===== src/rtl/muldiv_unit.sv =====
// muldiv_unit: iterative radix-2 multiply/divide unit holding the HI/LO pair.
//
// It runs one shift-add step (multiply) or one restoring-subtract step
// (divide) per clock. A sign fix-up cycle follows, and then HI/LO are written.
//
// Ports:
//   CLK        clock; all state changes on posedge
//   RST        synchronous active-low reset
//   START      begin an op (sampled in IDLE only)
//   OP         00 MULT, 01 MULTU, 10 DIV, 11 DIVU
//   SRCA/SRCB  multiplicand/multiplier or dividend/divisor
//   FLUSH      abort the in-flight op; drops a START in the same IDLE cycle
//   WE_HI/LO   MTHI/MTLO write enables (honoured in IDLE only)
//   WD         MTHI/MTLO write data
//   BUSY       high whenever the FSM is not IDLE
//   DONE       one-cycle pulse; HI/LO were just updated
//   HI/LO      architectural HI/LO registers
//   DBG_STATE  current FSM state (IDLE=0, RUN=1, FIX=2)
//
// Handshake: START is a level request accepted on any IDLE edge where
// FLUSH=0. While BUSY=1 the unit ignores START, WE_HI and WE_LO. DONE marks
// the only cycle in which a completed result has just landed in HI/LO.
module muldiv_unit #(
    parameter int WIDTH = 32,
    parameter int CNTW  = 5
) (
    input  logic             CLK,
    input  logic             RST,
    input  logic             START,
    input  logic [1:0]       OP,
    input  logic [WIDTH-1:0] SRCA,
    input  logic [WIDTH-1:0] SRCB,
    input  logic             FLUSH,
    input  logic             WE_HI,
    input  logic             WE_LO,
    input  logic [WIDTH-1:0] WD,
    output logic             BUSY,
    output logic             DONE,
    output logic [WIDTH-1:0] HI,
    output logic [WIDTH-1:0] LO,
    output logic [1:0]       DBG_STATE
);

    localparam logic [1:0] IDLE = 2'd0;
    localparam logic [1:0] RUN  = 2'd1;
    localparam logic [1:0] FIX  = 2'd2;

    localparam logic [CNTW-1:0] LAST = CNTW'(WIDTH - 1);

    logic [1:0]       state;
    logic [CNTW-1:0]  cnt;
    logic [1:0]       op_q;
    logic             sign_q;
    logic             sign_r;
    logic             div_zero;
    logic [WIDTH-1:0] acc_hi;   // product high half / partial remainder
    logic [WIDTH-1:0] acc_lo;   // multiplier shifting out / quotient shifting in
    logic [WIDTH-1:0] opb;      // multiplicand or divisor magnitude
    logic [WIDTH-1:0] hi_q;
    logic [WIDTH-1:0] lo_q;
    logic             done_q;

    // Operand magnitudes for the op being requested.
    logic             in_signed;
    logic             in_div;
    logic [WIDTH-1:0] a_mag;
    logic [WIDTH-1:0] b_mag;

    always_comb begin
        in_signed = ~OP[0];
        in_div    = OP[1];
        a_mag     = (in_signed && SRCA[WIDTH-1]) ? -SRCA : SRCA;
        b_mag     = (in_signed && SRCB[WIDTH-1]) ? -SRCB : SRCB;
    end

    // One iteration step.
    logic             is_signed;
    logic             is_div;
    logic [WIDTH:0]   mul_sum;
    logic [WIDTH:0]   div_sh;
    logic             div_ge;
    logic [WIDTH-1:0] div_sub;
    logic [WIDTH-1:0] step_hi;
    logic [WIDTH-1:0] step_lo;

    always_comb begin
        is_signed = ~op_q[0];
        is_div    = op_q[1];
        mul_sum   = {1'b0, acc_hi} + {1'b0, (acc_lo[0] ? opb : '0)};
        div_sh    = {acc_hi, acc_lo[WIDTH-1]};
        div_ge    = div_sh >= {1'b0, opb};
        // The remainder stays below the divisor, so the difference always fits in WIDTH bits.
        div_sub   = div_sh[WIDTH-1:0] - opb;
        if (is_div) begin
            step_hi = div_ge ? div_sub : div_sh[WIDTH-1:0];
            step_lo = {acc_lo[WIDTH-2:0], div_ge};
        end else begin
            step_hi = mul_sum[WIDTH:1];
            step_lo = {mul_sum[0], acc_lo[WIDTH-1:1]};
        end
    end

    // Sign fix-up applied in FIX.
    logic [2*WIDTH-1:0] prod;
    logic [2*WIDTH-1:0] prod_fix;
    logic [WIDTH-1:0]   fix_hi;
    logic [WIDTH-1:0]   fix_lo;

    always_comb begin
        prod     = {acc_hi, acc_lo};
        prod_fix = (is_signed && sign_q) ? -prod : prod;
        if (is_div) begin
            // On divide-by-zero the all-ones quotient is reported unsigned.
            fix_lo = (is_signed && sign_q && !div_zero) ? -acc_lo : acc_lo;
            fix_hi = (is_signed && sign_r) ? -acc_hi : acc_hi;
        end else begin
            fix_hi = prod_fix[2*WIDTH-1:WIDTH];
            fix_lo = prod_fix[WIDTH-1:0];
        end
    end

    always_ff @(posedge CLK) begin
        if (!RST) begin
            state    <= IDLE;
            cnt      <= '0;
            op_q     <= '0;
            sign_q   <= 1'b0;
            sign_r   <= 1'b0;
            div_zero <= 1'b0;
            acc_hi   <= '0;
            acc_lo   <= '0;
            opb      <= '0;
            hi_q     <= '0;
            lo_q     <= '0;
            done_q   <= 1'b0;
        end else begin
            done_q <= 1'b0;
            case (state)
                IDLE: begin
                    if (WE_HI) hi_q <= WD;
                    if (WE_LO) lo_q <= WD;
                    if (START && !FLUSH) begin
                        state    <= RUN;
                        cnt      <= '0;
                        op_q     <= OP;
                        sign_q   <= SRCA[WIDTH-1] ^ SRCB[WIDTH-1];
                        sign_r   <= SRCA[WIDTH-1];
                        div_zero <= (SRCB == '0);
                        acc_hi   <= '0;
                        acc_lo   <= in_div ? a_mag : b_mag;
                        opb      <= in_div ? b_mag : a_mag;
                    end
                end
                RUN: begin
                    if (FLUSH) begin
                        state <= IDLE;
                    end else begin
                        acc_hi <= step_hi;
                        acc_lo <= step_lo;
                        cnt    <= cnt + CNTW'(1);
                        if (cnt == LAST) state <= FIX;
                    end
                end
                FIX: begin
                    state <= IDLE;
                    if (!FLUSH) begin
                        hi_q   <= fix_hi;
                        lo_q   <= fix_lo;
                        done_q <= 1'b1;
                    end
                end
                default: state <= IDLE;
            endcase
        end
    end

    assign BUSY      = (state != IDLE);
    assign DONE      = done_q;
    assign HI        = hi_q;
    assign LO        = lo_q;
    assign DBG_STATE = state;

endmodule


===== config.mk =====
export PLATFORM = ihp-sg13g2
export DESIGN_NAME = muldiv_unit
export DESIGN_NICKNAME = d
export VERILOG_FILES = /design/src/rtl/muldiv_unit.sv
export SDC_FILE = /design/constraint.sdc
export NUM_CORES = 1
export LEC_CHECK = 0
export ABC_CLOCK_PERIOD_IN_PS = 8310
export BUFFER_PORTS_ARGS = -buffer_cell sg13g2_buf_2
export CAP_MARGIN = 20
export CORE_MARGIN = 20
export CORE_UTILIZATION = 55
export DETAILED_ROUTE_END_ITERATION = 6
export GPL_TIMING_DRIVEN = 0
export PLACE_DENSITY = 0.79
export SYNTH_ARGS = -nofsm -noshare
export SYNTH_HDL_FRONTEND = slang
export SYNTH_SLANG_ARGS = --single-unit

===== constraint.sdc =====
create_clock -name CLK -period 8.31 [get_ports CLK]
set_clock_uncertainty 0.05 [all_clocks]
set_input_delay 2.0775 -clock CLK [delete_from_list [all_inputs] [get_ports CLK]]
set_output_delay 2.0775 -clock CLK [all_outputs]
set_load 0.02 [all_outputs]

===== ihp-sg13g2_excerpts/config.mk =====
# Excerpt of ihp-sg13g2/config.mk
# The design's config.mk overrides what is set with ?=.
export DONT_USE_CELLS += \
sg13g2_lgcp_1 \
sg13g2_sighold \
sg13g2_slgcp_1 \
sg13g2_dfrbp_2
export CORE_MARGIN ?= 17.5
export PLACE_DENSITY ?= 0.65
export MIN_ROUTING_LAYER    ?= Metal2
export MAX_ROUTING_LAYER    ?= Metal5

===== ihp-sg13g2_excerpts/tech.lef =====
# Excerpt of ihp-sg13g2/lef/sg13g2_tech.lef
LAYER Metal1
  TYPE ROUTING ;
  DIRECTION HORIZONTAL ;
  PITCH 0.42 ;
  WIDTH 0.16 ;
END Metal1
LAYER Metal2
  TYPE ROUTING ;
  DIRECTION VERTICAL ;
  PITCH 0.48 ;
  WIDTH 0.20 ;
END Metal2
LAYER Metal3
  TYPE ROUTING ;
  DIRECTION HORIZONTAL ;
  PITCH 0.42 ;
  WIDTH 0.20 ;
END Metal3
LAYER Metal4
  TYPE ROUTING ;
  DIRECTION VERTICAL ;
  PITCH 0.48 ;
  WIDTH 0.20 ;
END Metal4
LAYER Metal5
  TYPE ROUTING ;
  DIRECTION HORIZONTAL ;
  PITCH 0.42 ;
  WIDTH 0.20 ;
END Metal5
# Excerpt of ihp-sg13g2/lef/sg13g2_stdcell.lef
SITE CoreSite
  CLASS CORE ;
  SIZE 0.48 BY 3.78 ;
END CoreSite

===== ihp-sg13g2_excerpts/setRC.tcl =====
# Excerpt of ihp-sg13g2/setRC.tcl
# Resistance in kohm and capacitance in pF, per um of wire. Final timing uses extracted values instead.
set_layer_rc -layer Metal2 -resistance 2.53519E-03 -capacitance 1.69121E-04
set_layer_rc -layer Metal3 -resistance 1.54329E-03 -capacitance 1.82832E-04
set_layer_rc -layer Metal4 -resistance 6.31424E-04 -capacitance 1.66454E-04
set_layer_rc -layer Metal5 -resistance 6.84051E-04 -capacitance 8.57431E-05
set_wire_rc -signal -resistance 2.07259E-03 -capacitance 1.73072E-04
set_wire_rc -clock -resistance 2.48603E-03 -capacitance 1.44812E-04

===== ihp-sg13g2_excerpts/cells.lib =====
/* Parts of the Liberty data used for synthesis and timing (excerpt, values as in the source).
   Cells: for some kinds of gate, the type with the most instances after synthesis. It also covers
   part of the worst setup path after synthesis. Some of that path's arcs have their delay table,
   with only the index points near the path's slews and loads. Where several tables fit an arc's
   edges, the slowest sets its delay; tables that set no delay on this path are left out. Further
   tables are examples, with their first few index points only. Other cells, attributes and tables
   are omitted. */
/* ihp-sg13g2/lib/sg13g2_stdcell_typ_1p20V_25C.lib */
library (sg13g2_stdcell_typ_1p20V_25C) {
  delay_model : table_lookup;
  capacitive_load_unit (1,pf);
  leakage_power_unit : "1pW";
  time_unit : "1ns";
  voltage_unit : "1V";
  nom_temperature : 25;
  nom_voltage : 1.2;
  operating_conditions (sg13g2_stdcell_typ_1p20V_25C) {
    process : 1;
    temperature : 25;
    voltage : 1.2;
  }
  power_lut_template (POWER_7x7ds1) {
    variable_1 : input_transition_time;
    variable_2 : total_output_net_capacitance;
  }
  lu_table_template (TIMING_DELAY_7x7ds1) {
    variable_1 : input_net_transition;
    variable_2 : total_output_net_capacitance;
  }
  cell (sg13g2_a21oi_1) {
    area : 9.072;
    cell_leakage_power : 114.477;
    pin (Y) {
      direction : "output";
      function : "!((A1*A2)+B1)";
      internal_power () {
        related_pin : "B1";
        rise_power (POWER_7x7ds1) {
          index_1 ("0.0186, 0.0966, 0.174");
          index_2 ("0.001, 0.0234");
          values ( \
            "0.00220478, 0.00264468", \
            "0.00214634, 0.00240001", \
            "0.00229774, 0.00232475" \
          );
        }
      }
    }
    pin (A1) {
      direction : "input";
      capacitance : 0.00301392;
    }
    pin (A2) {
      direction : "input";
      capacitance : 0.00304949;
    }
    pin (B1) {
      direction : "input";
      capacitance : 0.00287829;
    }
  }
  cell (sg13g2_buf_1) {
    area : 7.2576;
    cell_leakage_power : 110.317;
    pin (X) {
      direction : "output";
      function : "A";
    }
    pin (A) {
      direction : "input";
      capacitance : 0.00226339;
    }
  }
  cell (sg13g2_buf_8) {
    area : 23.5872;
    pin (X) {
      direction : "output";
      function : "A";
      timing () {
        related_pin : "A";
        timing_sense : positive_unate;
        timing_type : combinational;
        cell_fall (TIMING_DELAY_7x7ds1) {
          index_1 ("0.0186, 0.0966");
          index_2 ("0.001, 0.1872");
          values ( \
            "0.0630408, 0.128584", \
            "0.100198, 0.166951" \
          );
        }
      }
    }
    pin (A) {
      direction : "input";
      capacitance : 0.00856578;
    }
  }
  cell (sg13g2_nand2_1) {
    area : 7.2576;
    cell_leakage_power : 81.2456;
    pin (Y) {
      direction : "output";
      function : "!(A*B)";
    }
    pin (A) {
      direction : "input";
      capacitance : 0.00288593;
    }
    pin (B) {
      direction : "input";
      capacitance : 0.00297812;
    }
  }
  cell (sg13g2_nand3b_1) {
    area : 12.7008;
    pin (Y) {
      direction : "output";
      function : "!(!A_N*B*C)";
      timing () {
        related_pin : "B";
        timing_sense : negative_unate;
        timing_type : combinational;
        cell_fall (TIMING_DELAY_7x7ds1) {
          index_1 ("0.0966, 0.174");
          index_2 ("0.001, 0.0234");
          values ( \
            "0.0810279, 0.225939", \
            "0.0980159, 0.25704" \
          );
        }
      }
    }
    pin (A_N) {
      direction : "input";
      capacitance : 0.00222256;
    }
    pin (B) {
      direction : "input";
      capacitance : 0.00297309;
    }
    pin (C) {
      direction : "input";
      capacitance : 0.00298984;
    }
  }
  cell (sg13g2_nor2_1) {
    area : 7.2576;
    cell_leakage_power : 82.9235;
    pin (Y) {
      direction : "output";
      function : "!(A+B)";
    }
    pin (A) {
      direction : "input";
      capacitance : 0.00304068;
    }
    pin (B) {
      direction : "input";
      capacitance : 0.00291906;
    }
  }
  cell (sg13g2_nor4_2) {
    area : 21.7728;
    pin (Y) {
      direction : "output";
      function : "!(A+B+C+D)";
      timing () {
        related_pin : "B";
        timing_sense : negative_unate;
        timing_type : combinational;
        cell_rise (TIMING_DELAY_7x7ds1) {
          index_1 ("0.0186, 0.0966, 0.174");
          index_2 ("0.001, 0.0468");
          values ( \
            "0.106402, 0.381209", \
            "0.131772, 0.407908", \
            "0.148284, 0.429142" \
          );
        }
      }
    }
    pin (A) {
      direction : "input";
      capacitance : 0.00575888;
    }
    pin (B) {
      direction : "input";
      capacitance : 0.00571716;
    }
    pin (C) {
      direction : "input";
      capacitance : 0.00567206;
    }
    pin (D) {
      direction : "input";
      capacitance : 0.00553397;
    }
  }
  cell (sg13g2_o21ai_1) {
    area : 9.072;
    cell_leakage_power : 126.64;
    pin (Y) {
      direction : "output";
      function : "!((A1+A2)*B1)";
    }
    pin (A1) {
      direction : "input";
      capacitance : 0.00337155;
    }
    pin (A2) {
      direction : "input";
      capacitance : 0.0033406;
    }
    pin (B1) {
      direction : "input";
      capacitance : 0.00320963;
    }
  }
  cell (sg13g2_xnor2_1) {
    area : 14.5152;
    pin (Y) {
      direction : "output";
      function : "!(A^B)";
      timing () {
        related_pin : "B";
        timing_sense : positive_unate;
        timing_type : combinational;
        when : "A";
        cell_fall (TIMING_DELAY_7x7ds1) {
          index_1 ("0.0186, 0.0966, 0.174");
          index_2 ("0.001, 0.0234");
          values ( \
            "0.0719399, 0.16319", \
            "0.103958, 0.197621", \
            "0.124748, 0.219568" \
          );
        }
      }
    }
    pin (A) {
      direction : "input";
      capacitance : 0.00562179;
    }
    pin (B) {
      direction : "input";
      capacitance : 0.00508831;
    }
  }
}

Word level (Yosys, flattened, before mapping)
Index checks and enable logic that the tools add are counted.
Widths: inputs -> output; s select.
{ "totals": {"reg_bits": 173, "out_inout_bits": 68} }
{ "classes": {"add_sub_neg": 8, "order_cmp": 1, "n_eq_ne": 9, "muxes": 33, "n_bitwise": 3, "reduce_logical": 19} }
{ "op_table": {"columns": ["operator", "n"], "rows": [
  ["$mux 32", 20],
  ["$pmux 32 s2", 4],
  ["$neg 32->32", 4],
  ["$mux 64", 1],
  ["$neg 64->64", 1],
  ["$add 32x32->33", 1],
  ["$ge 33x32->1", 1],
  ["$logic_not 32->1", 1],
  ["$sub 32x32->32", 1],
  ["$mux 5", 2],
  ["$ne 2x2->1 const B", 5],
  ["$pmux 5 s2", 1],
  ["$reduce_and 3->1", 3],
  ["$logic_and 1x1->1", 6],
  ["$mux 2", 3],
  ["$reduce_and 2->1", 3],
  ["$reduce_bool 2->1", 3],
  ["$add 5x1->5 const B", 1],
  ["$eq 5x5->1 const B", 1],
  ["$pmux 2 s2", 1],
  ["$ne 3x3->1 const B", 1],
  ["$eq 2x1->1 const B", 1],
  ["$eq 2x2->1 const B", 1],
  ["$logic_not 1->1", 2],
  ["4 further kinds", 5]
]} }

Logic depth before layout (Yosys ltp)
{ "logic_depth": {"word_depth": 7, "depth_mapped": 20, "depth_no_buf": 15} }

Worst setup path before layout
OpenSTA, ideal clock, no wires.
{ "synth_path": {"kind": "input-to-reg", "from": "in SRCA[0]", "to": "reg acc_lo[30]", "arrival_time_ps": 4206, "required_ps": 8140, "setup_slack_ps": 3934, "path_stages": 18, "n_path_buf": 3, "path_cell_list": "buf_8 > nor4_2 > nand4_1 > or4_1 > nor4_2 > nand3_1 > or3_1 > buf_4 > or4_1 > buf_4 > nor3_2 > nand3b_1 > nor3_2 > a21oi_1 > xnor2_1 > a21oi_2 > a21oi_2 > nor2_2"} }
{ "synth_between": {"elab_chain_len": 5} }
{ "synth_rtl": {"columns": ["item", "line", "text"], "rows": [
  ["start, declared", "31", "input logic [WIDTH-1:0] SRCA,"],
  ["$neg 32->32", "72", "a_mag = (in_signed && SRCA[WIDTH-1]) ? -SRCA : SRCA;"],
  ["$mux 32", "72", null],
  ["$mux 32", "150", "acc_lo <= in_div ? a_mag : b_mag;"],
  ["$mux 32", "142", "if (START && !FLUSH) begin"],
  ["$pmux 32 s2", "138", "case (state)"],
  ["end signal, assigned", "150", null],
  ["end signal, assigned", "159", "acc_lo <= step_lo;"],
  ["end, declared", "57", "logic [WIDTH-1:0] acc_lo;"]
]} }
Every way passes these cells. The select of a mux whose other input is x is not followed.
A chain may end at the register's enable or synchronous reset.

Worst setup path after layout
{ "layout_path": {"from": "in SRCB[0]", "to": "reg acc_lo[31]"} }
{ "layout_between": {"elab_chain_len": 5} }
{ "layout_rtl": {"columns": ["item", "line", "text"], "rows": [
  ["start, declared", "32", "input logic [WIDTH-1:0] SRCB,"],
  ["$neg 32->32", "73", "b_mag = (in_signed && SRCB[WIDTH-1]) ? -SRCB : SRCB;"],
  ["$mux 32", "73", null],
  ["$mux 32", "150", null],
  ["$mux 32", "142", null],
  ["$pmux 32 s2", "138", null]
]} }
Every way passes these cells. The select of a mux whose other input is x is not followed.

Cells and area after synthesis, for the excerpt's cell types
{ "synth_cell_usage": {"columns": ["cell", "n", "total_area_um2"], "rows": [
  ["nor2_1", 349, 2532.9],
  ["nand2_1", 333, 2416.8],
  ["a21oi_1", 286, 2594.6],
  ["buf_1", 256, 1857.9],
  ["o21ai_1", 202, 1832.5],
  ["xnor2_1", 185, 2685.3],
  ["nor4_2", 7, 152.4],
  ["nand3b_1", 7, 88.9],
  ["buf_8", 2, 47.2],
  ["other types (26)", 929, 16501.6],
  ["all cells", 2556, 30710.2]
]} }

Slew, load and delay along the worst setup path after synthesis
OpenSTA, ideal clock, no wires.
{ "synth_path_start": {"kind": "input-to-reg", "input_arrival_ns": 2.0775} }
{ "synth_arcs": {"columns": ["cell", "arc", "edges", "in_slew_ns", "load_pF", "arc_delay_ns"], "rows": [
  ["buf_8", "A to X", "fall to fall", 0.0000, 0.0164, 0.0596],
  ["nor4_2", "B to Y", "fall to rise", 0.0212, 0.0087, 0.1536],
  ["nand4_1", "C to Y", "rise to fall", 0.1346, 0.0070, 0.1636],
  ["or4_1", "D to X", "fall to fall", 0.1208, 0.0104, 0.2109],
  ["nor4_2", "D to Y", "fall to rise", 0.0662, 0.0092, 0.1269],
  ["nand3_1", "C to Y", "rise to fall", 0.1418, 0.0083, 0.1406],
  ["or3_1", "C to X", "fall to fall", 0.0998, 0.0036, 0.1508],
  ["buf_4", "A to X", "fall to fall", 0.0366, 0.0147, 0.0806],
  ["or4_1", "C to X", "fall to fall", 0.0270, 0.0036, 0.1788],
  ["buf_4", "A to X", "fall to fall", 0.0438, 0.0114, 0.0818],
  ["nor3_2", "C to Y", "fall to rise", 0.0248, 0.0122, 0.0987],
  ["nand3b_1", "B to Y", "rise to fall", 0.1118, 0.0114, 0.1530],
  ["nor3_2", "C to Y", "fall to rise", 0.1263, 0.0091, 0.1137],
  ["a21oi_1", "A2 to Y", "rise to fall", 0.1076, 0.0051, 0.0943],
  ["xnor2_1", "B to Y", "fall to fall", 0.0587, 0.0090, 0.1214],
  ["a21oi_2", "A2 to Y", "fall to rise", 0.0731, 0.0062, 0.0859],
  ["a21oi_2", "A2 to Y", "rise to fall", 0.0558, 0.0058, 0.0648],
  ["nor2_2", "A to Y", "fall to rise", 0.0472, 0.0014, 0.0492]
]} }
{ "synth_capture": {"arrival_time_ns": 4.2058, "required_ns": 8.1400, "setup_slack_ns": 3.9342} }

==> summary.md <==
| Metric | Value |
|---|---|
| Finished Layout Cells | 3125 |
| Clock transition at path regs | 0.03 ns |
| P_leak | 1.30 uW |
| Worst min-delay path startpoint | LO[30] |
| Largest buffer count on any clock path | 3 |
| Die height | 276 um |
| Initial Util | 56.5% |
| Data required time of the worst path | 8.49 ns |
| Initial antenna violation count | 0 |
| Clk pwr share | 34.2% |
| Crit path launch | SRCB[0] |
| DR iter-0 viols | 1889 |
| Placed Cells | 3063 |
| Hold Path Class | flip-flop to flip-flop |
| Fill cells | 2892 |
| R2R Path Start | acc_lo[0] |
| Die area | 76300 um2 |
| Comb power frac | 20.2% |
| Vias/cell | 6.63 |
| I/O Pins | 172 |
| CTS tree | done |
| Crit share post-route | 55.0% |
| Slew Limit Fails | 0 |
| Post_cts resized | 0 |
| Final min period | 4.57 ns |
| Largest net degree at the start of global routing | 17 |
| Synth warn | 1 |
| Chip width | 276 um |
| Worst skew pair latency | 0.38 ns |
| Compound-gate portion of the synthesized area | 19.8% |
| GRT Overall Usage | 16.4% |
| Final setup viols | 0 |
| Largest family of logic cells by synthesized area | simple AND/OR/NAND/NOR gates |
| IO Port Bufs | 160 |
| Power consumption | 2610 uW |
| RSZ-0062 raised after global routing | no |
| FF/Latch Area | 8480 um2 |
| Area delta synth->final | 18.1% |
| Most frequent cells in the layout | 431 x buf_1, 349 x nor2_1, 333 x nand2_1 |
| Sequential Power Share | 45.7% |
| Mean post-synth cell area | 12.0 um2 |
| Multi-input gate area | 19300 um2 |
| Grt ovf | 0 |
| Switching pwr | 669 uW |
| Hold Buf Count CTS | 0 |
| Total wire length | 98300 um |
| Multiplexer share of the synthesized area | 1.83% |
| Drt pass-1 iters | 5 |
| Number of global-route vias before repair | 18900 |
| Metal4 routed WL | 12500 um |
| Setup TNS Final | 0 ns |
| Core footprint | 54300 um2 |
| Final hold viol count | 0 |
| Slew @ Worst Pin | 0.472 ns |
| Post-synth cell types | 35 |
| Max cap viols | 0 |
| Normalized max-slew margin | 81.2% |
| Clk root buf | buf_8 |
| Ys flop type | dfrbpq_1 |
| Commonest non-fill, non-tap cell in the layout | buf_1 |
| CTS Buf Count | 49 |
| Synth Register Bits | 173 |
| # Post-CTS Setup Buffers | 0 |
| Antenna fix cells | 0 |
| Arrival time worst endpoint | 4.75 ns |
| Mapped Cells | 2556 |
| Simple-Gate Fraction of Synth Area | 29.4% |
| Post-DP HPWL | 81600 um |
| Power density cells | 72.0 nW/um2 |
| Layout cell share with drive strength beyond 1 | 9.28% |
| Nets | 3218 |
| Switching fraction of total power | 25.6% |
| DRT Metal2 WL | 43300 um |
| # clock sinks | 173 |
| Peak supply drop | 0.00240 V |
| Routability cong. | 0.574 |
| First-pass GRT wire length | 143000 um |
| Max-fanout violation count | 1 |
| Vias | 20700 |
| Post-Syn Area | 30700 um2 |
| Maximum clock frequency | 219 MHz |
| Post-synthesis xor/xnor area fraction | 11.9% |
| Hold WS | 0.243 ns |
| Pint | 1940 uW |
| Critical Path End Type | flip-flop |
| Setup crit start kind | input pin |
| ANT nets after route | 0 |
| Failing checks | max-fanout violations |
| Register area share after synthesis | 27.6% |
| # rows | 61 |
| Critical path class | input pin to flip-flop |
| N_taps | 0 |
| Post-route DRC violation count | 0 |
| Wirelength per Cell | 31.5 um |
| Status | complete, but fails checks |
| Crit-path max FO | 6 |
| Metal3 wire length | 41800 um |
| Number of H-tree levels | 5 |
-- cell usage after synthesis (3+ instances only) --
master,n,area (um2)
nor4_1,20,218
and2_1,37,336
nor3_1,78,708
inv_1,71,386
nor2_1,349,2530
o21ai_1,202,1830
nor4_2,7,152
nand2b_1,54,490
or3_1,11,140
buf_1,256,1860
nand3_1,61,553
nand3b_1,7,88.9
a221oi_1,51,740
nand4_1,23,250
nand2_1,333,2420
nor3_2,3,49.0
dfrbpq_1,173,8480
mux2_1,31,562
a21o_1,20,254
nor2_2,3,32.7
a21oi_1,286,2590
and4_1,8,116
buf_2,51,463
xor2_1,67,973
a22oi_1,58,629
or4_1,8,116
and3_1,5,63.5
or2_1,38,345
buf_4,11,160
nor2b_1,42,381
xnor2_1,185,2690
-- cell type report --
type	instances	area share [%]
Inverter	71	1.07
Buffer	320	6.97
Multi-Input combinational cell	1991	53.3
Tie cell	173	3.46
Clock inverter	13	0.195
Sequential cell	173	23.4
Timing Repair Buffer	335	7.51
Clock buffer	49	4.15
-- worst paths after layout --
| kind | to | slack (ns) | cells after the start |
|---|---|---|---|
| max | acc_lo[31] | 3.74 | 17 |
| min | LO[30] | 0.24 | 2 |
| max reg2reg | acc_hi[13] | 4.70 | 19 |
| min reg2reg | LO[30] | 0.24 | 2 |
-- routing by layer --
layer / vias to the layer above / share of wire [%] / track usage, %
Metal1: 9587 / - / -
Metal2: 9480 / 44 / 39.3
Metal3: 1564 / 43 / 25.0
Metal4: 89 / 13 / 2.76
Metal5: - / 0.82 / 0.139
-- power groups by stage --
stage	Combinational, uW	Sequential [uW]	Clock [uW]
floorplan	316	1210	0
global placement	472	1200	0
detailed placement	507	1200	0
CTS	510	1190	885
global route	564	1190	921
finish	527	1190	892
-- through the flow --
stage	instance area (um2)	util, %	setup slack [ns]
finish	36300	66.7	3.74
global route	36300	66.7	3.63
CTS	36300	66.7	3.86
detailed placement	34700	63.8	3.48
global placement	33400	61.5	3.53
floorplan	32000	-	3.93
-- critical path, cell delays in order --
cell and delay, ns:
buf_2 0.10, nor4_2 0.21, nand4_1 0.25, nor4_2 0.19, nand3_1 0.14, or2_1 0.12, buf_2 0.09, nor4_2 0.21
nand3_1 0.27, or4_1 0.21, buf_2 0.09, or4_1 0.17, nor2_1 0.17, o21ai_1 0.12, nor2_1 0.07, a21oi_1 0.08
a221oi_1 0.16
-- cells by family after synthesis --
kind of cell | count (synthesis)
and+or+nand+nor | 1089
AOI/OAI and AO/OA | 619
buffers and inverters | 391
xor gates and xnor gates | 252
DFF | 173
muxes | 31
other | 1
-- registers in the layout, summed over array words and instances, names as in the netlist, 2 cells and up --
name / count
acc_lo: 32
LO: 32
DBG_STATE: 2
HI: 32
cnt: 5
opb: 32
acc_hi: 32
op_q: 2
(Power assumes the default switching activity.)
